===== src/rtl/bit_dec4_timer.sv =====
// bit_dec4_timer: programmable countdown timer.
//
// This timer counts down once per qualified tick. It gives a one-cycle done pulse
// when the count reaches zero. It can optionally reload itself and restart.
// The decrement datapath is a ripple chain of half-subtractor cells. The LSB
// borrow-in is tied to 1, which makes the chain compute count-1.
//
// Ports:
//   clk        rising-edge clock
//   rst        synchronous active-high reset
//   load       capture load_val into count and the reload register (-> IDLE)
//   load_val   initial / reload value
//   start      begin countdown from IDLE
//   tick       decrement qualifier, sampled each clk
//   reload_en  auto-restart from the reload register after expiry
//   count      current count (registered)
//   busy       high while counting (RUN)
//   done       one-cycle expiry pulse (registered)
//   zero       combinational count == 0

module bit_dec4_hsub (
  input  logic a,
  input  logic bin,
  output logic diff,
  output logic bout
);
  assign diff = a ^ bin;
  assign bout = ~a & bin;
endmodule

module bit_dec4_timer #(
  parameter int WIDTH = 4
) (
  input  logic             clk,
  input  logic             rst,
  input  logic             load,
  input  logic [WIDTH-1:0] load_val,
  input  logic             start,
  input  logic             tick,
  input  logic             reload_en,
  output logic [WIDTH-1:0] count,
  output logic             busy,
  output logic             done,
  output logic             zero
);

  // S_GAP is the quiet cycle between two done pulses. The timer enters it when it
  // auto-reloads a zero value, so a zero-length reload pulses done every other cycle.
  typedef enum logic [1:0] {
    S_IDLE = 2'd0,
    S_RUN  = 2'd1,
    S_DONE = 2'd2,
    S_GAP  = 2'd3
  } state_t;

  state_t           state;
  logic [WIDTH-1:0] reload_q;
  logic [WIDTH-1:0] count_dec;
  logic [WIDTH-1:0] borrow;
  logic             borrow_out_unused;
  logic             count_is_one;

  // Ripple half-subtractor chain. The final borrow-out is never needed, because
  // RUN never decrements from zero.
  assign borrow[0] = 1'b1;

  genvar i;
  generate
    for (i = 0; i < WIDTH; i++) begin : g_dec
      if (i < WIDTH - 1) begin : g_mid
        bit_dec4_hsub u_hs (
          .a    (count[i]),
          .bin  (borrow[i]),
          .diff (count_dec[i]),
          .bout (borrow[i+1])
        );
      end else begin : g_msb
        bit_dec4_hsub u_hs (
          .a    (count[i]),
          .bin  (borrow[i]),
          .diff (count_dec[i]),
          .bout (borrow_out_unused)
        );
      end
    end
  endgenerate

  assign zero         = (count == '0);
  assign count_is_one = (count == WIDTH'(1));

  always_ff @(posedge clk) begin
    if (rst) begin
      state    <= S_IDLE;
      count    <= '0;
      reload_q <= '0;
      busy     <= 1'b0;
      done     <= 1'b0;
    end else if (load) begin
      // load aborts any countdown without producing a done pulse
      state    <= S_IDLE;
      count    <= load_val;
      reload_q <= load_val;
      busy     <= 1'b0;
      done     <= 1'b0;
    end else begin
      case (state)
        S_IDLE: begin
          if (start) begin
            if (!zero) begin
              state <= S_RUN;
              busy  <= 1'b1;
            end else begin
              state <= S_DONE;
              done  <= 1'b1;
            end
          end
        end
        S_RUN: begin
          if (tick) begin
            count <= count_dec;
            if (count_is_one) begin
              state <= S_DONE;
              busy  <= 1'b0;
              done  <= 1'b1;
            end
          end
        end
        S_DONE: begin
          done <= 1'b0;
          if (reload_en) begin
            count <= reload_q;
            if (reload_q != '0) begin
              state <= S_RUN;
              busy  <= 1'b1;
            end else begin
              state <= S_GAP;
            end
          end else begin
            state <= S_IDLE;
          end
        end
        S_GAP: begin
          state <= S_DONE;
          done  <= 1'b1;
        end
        default: begin
          state <= S_IDLE;
          busy  <= 1'b0;
          done  <= 1'b0;
        end
      endcase
    end
  end

endmodule


===== config.mk =====
export PLATFORM = ihp-sg13g2
export DESIGN_NAME = bit_dec4_timer
export DESIGN_NICKNAME = d
export VERILOG_FILES = /design/src/rtl/bit_dec4_timer.sv
export SDC_FILE = /design/constraint.sdc
export NUM_CORES = 1
export LEC_CHECK = 0
export BUFFER_PORTS_ARGS = -buffer_cell sg13g2_buf_2
export CAP_MARGIN = 0
export CORE_AREA = 18 18 81 84
export DETAILED_ROUTE_END_ITERATION = 7
export DIE_AREA = 0 0 99 102
export GPL_TIMING_DRIVEN = 1
export SETUP_SLACK_MARGIN = 0.2
export SLEW_MARGIN = 20
export SYNTH_ARGS = -nofsm -noshare
export SYNTH_HDL_FRONTEND = slang
export SYNTH_SLANG_ARGS = --single-unit

===== constraint.sdc =====
create_clock -name clk -period 1.3 [get_ports clk]
set_input_delay 0.195 -clock clk [delete_from_list [all_inputs] [get_ports clk]]
set_output_delay 0.195 -clock clk [all_outputs]
set_load 0.03 [all_outputs]

==> results.md <==
* Status: finished clean
* Unique masters post-synth at 30
* Largest net degree at the start of global routing at 9
* First-iteration detailed-routing DRC count at 95
* XOR/XNOR Fraction of Synth Area at 0
* Detailed Routing Iterations Pass 1 at 4
* Post-DRT Antenna Nets at 0
* Number of top-level pins at 17
* Largest family of logic cells by synthesized area: simple AND/OR/NAND/NOR gates
* Reg2reg end: count[3]$_SDFFE_PP0P_
* FF-to-FF path depth at 5
* Die height at 102 um
* Crit path required time at 1.11 ns
* Post-route insts no fill at 133
* Hold Startpoint: load_val[0]
* Peak VDD IR at 2.35 mV
* Post-Route Skew at roughly 0.011 ns
* Total GRT Usage at 0.0416
* Register area share after synthesis at 0.385
* Clk buf depth at 2
* Crit Path Max Fanout at 5
* DPL Wire Length at 2.17 mm
* Synth Register Bits at 12
* Critical path capture point type: primary output
* CTS tree: built
* Vias at 796
* Global-route wire length before repair at 4.62 mm
* Setup crit start: count[2]$_SDFFE_PP0P_
* Compound-Gate Fraction of Synth Area at 0.161
* WL per Instance at roughly 20 um
* Routed vias/inst at 5.98
* Share of cells above drive strength 1 at 0.203
* Commonest cells after routing, fill and taps aside: buf_2 (19), nand2_1 (12), tiehi (12), a21oi_1 (11), dfrbpq_1 (10)
* Final wirelength at 2.72 mm
* Clock sinks at 12
* Vias in the first global route at 772
* Crit path kind: register to primary output
* Worst skew pair latency at 0.17 ns
* Final Hold Fails at 0
* TritonCTS Buffers at 3
* Tapcell Cnt at 0
* Clock-pin slew on the worst setup and hold paths at 0.08 ns
* Max-Slew Margin vs Limit at 0.909
* End of the critical path: zero
* Design Area, Final at 0.00170 mm2
* P_leak at 150 nW
* DRC at 0
* PD cells at 491 mW/mm2
* Std cell rows at 17
* Critical Path AT at ~0.84 ns
* Period minus WS final at 1.03 ns
* Nets at ~150
* Starting density of the core at 0.381
* Critical path launch point type: register
* Die ar. at 0.0101 mm2
* Core area at ~0.004 mm2
* Hold Path Class: input pin to register
* Max-Cap Viols at 0
* CTS Root Buffer Type: buf_2
* Critical R2R Launch: state[0]$_SDFFE_PP0P_
* Die W at 99 um
* Pins Over Slew Limit at 0
* Cell Area, Placed at around 0.0017 mm2
* Post-Synthesis Cells at 106
* RSZ-0062 raised after global routing: true
* PortBufs at 16
* H-tree depth at 1
* Syn Area/Cell at 14.4 um2
* Initial antenna violation count at 0
* Total chip power at 0.837 mW
* Placed insts at 129
* Multiplexer area fraction after synthesis at 0.0369
* Diodes inserted at 0
* Period utilization at 0.792
* Worst slew pin tran at 0.228 ns
* Max-fanout violation count at 0
* Count of final setup violators at 0
* Synth Warn # at 1
* GR Overflow Total at 0
* Simple-gate share of the synthesized area at 0.301
* Setup_tns at 0 ns
* Final Wtd Congestion at 0.473
* Most common cell after layout, fill and taps aside: buf_2
* Area Overhead vs Synth at 11.7%
* Synth Cell Area at approximately 0.0015 mm2
* Achievable clock frequency at 0.971 GHz
* WHS at 0.193 ns
* Internal reg-to-reg setup slack at approximately 0.30 ns
## cells by family (layout without fill, tap and decap cells)
logic type | Yosys count | count (layout)
compound gates | 24 | 24
buf+inv | 17 | 33
flops | 12 | 12
mux | 3 | 3
other cells | 1 | 12
simple gates | 49 | 49
## power breakdown
group          total (mW)  internal, mW  switching, mW
clock network       0.122        0.0463         0.0756
registers           0.546         0.528         0.0182
logic               0.169        0.0707         0.0983
## per-layer routing
metal	up-vias	global-route usage	wire (um)
Metal1	413	-	-
Metal3	19	0.0609	1250
Metal2	364	0.110	1390
Metal4	0	0	83
Metal5	-	0	0
## state kept, by name, indices dropped and copies added, names as in the netlist
signal,flops
busy,1
count,4
done,1
reload_q,4
state,2
## worst max-delay path: stages (launching register included)
cell	delay, ns
dfrbpq_1	0.22
or4_1	0.29
inv_2	0.05
buf_2	0.11
## timing repair
item,in CTS,in global routing
setup buffers,0,1
hold buffers,0,0
gates resized for setup,1,1
setup endpoints to repair,1,3
pin swaps,0,2
## worst min-delay path by stage
stage                          endpoint  slack, ns  cells after the start
4_1_cts        reload_q[2]$_SDFFE_PP0P_       0.19                      3
6_report       reload_q[0]$_SDFFE_PP0P_       0.19                      3
2_1_floorplan  reload_q[0]$_SDFFE_PP0P_       0.29                      2
3_5_place_dp   reload_q[3]$_SDFFE_PP0P_       0.32                      2
5_1_grt        reload_q[0]$_SDFFE_PP0P_       0.18                      3
3_3_place_gp   reload_q[3]$_SDFFE_PP0P_       0.31                      2
## metrics by stage
| stage | worst slack (ns) | utilization |
|---|---|---|
| global route | 0.182 | 0.425 |
| floorplan | 0.418 | - |
| finish | 0.270 | 0.425 |
| CTS | 0.228 | 0.423 |
| global placement | 0.342 | 0.415 |
| detailed placement | 0.305 | 0.415 |
## final cells by class
class	instances	area [um2]
Fill cell	260	2310
Sequential cell	12	591
Tie cell	12	87.1
Clock buffer	3	27.2
Multi-Input combinational cell	76	760
Inverter	7	41.7
Timing Repair Buffer	23	196
## synthesized netlist by cell type (all sizes together)
master  instances  area (um2)
nand3           1        9.07
a21o            1        12.7
a22oi           1        10.8
nor2            9        65.3
a21oi          11        99.8
and2            1        9.07
tiehi           1        7.26
nor4            2        32.7
nand2          12        87.1
a221oi          4        58.1
mux2            3        56.2
dfrbpq         12         588
o21ai           7        63.5
and3            2        25.4
nor2b           6        58.1
inv             7        41.7
or3             1        12.7
nand3b          3        38.1
or4             1        14.5
buf            10         129
or2             1        9.07
nor3            8        79.8
nand2b          2        18.1
Note: power is estimated with default switching activity, not from simulation.
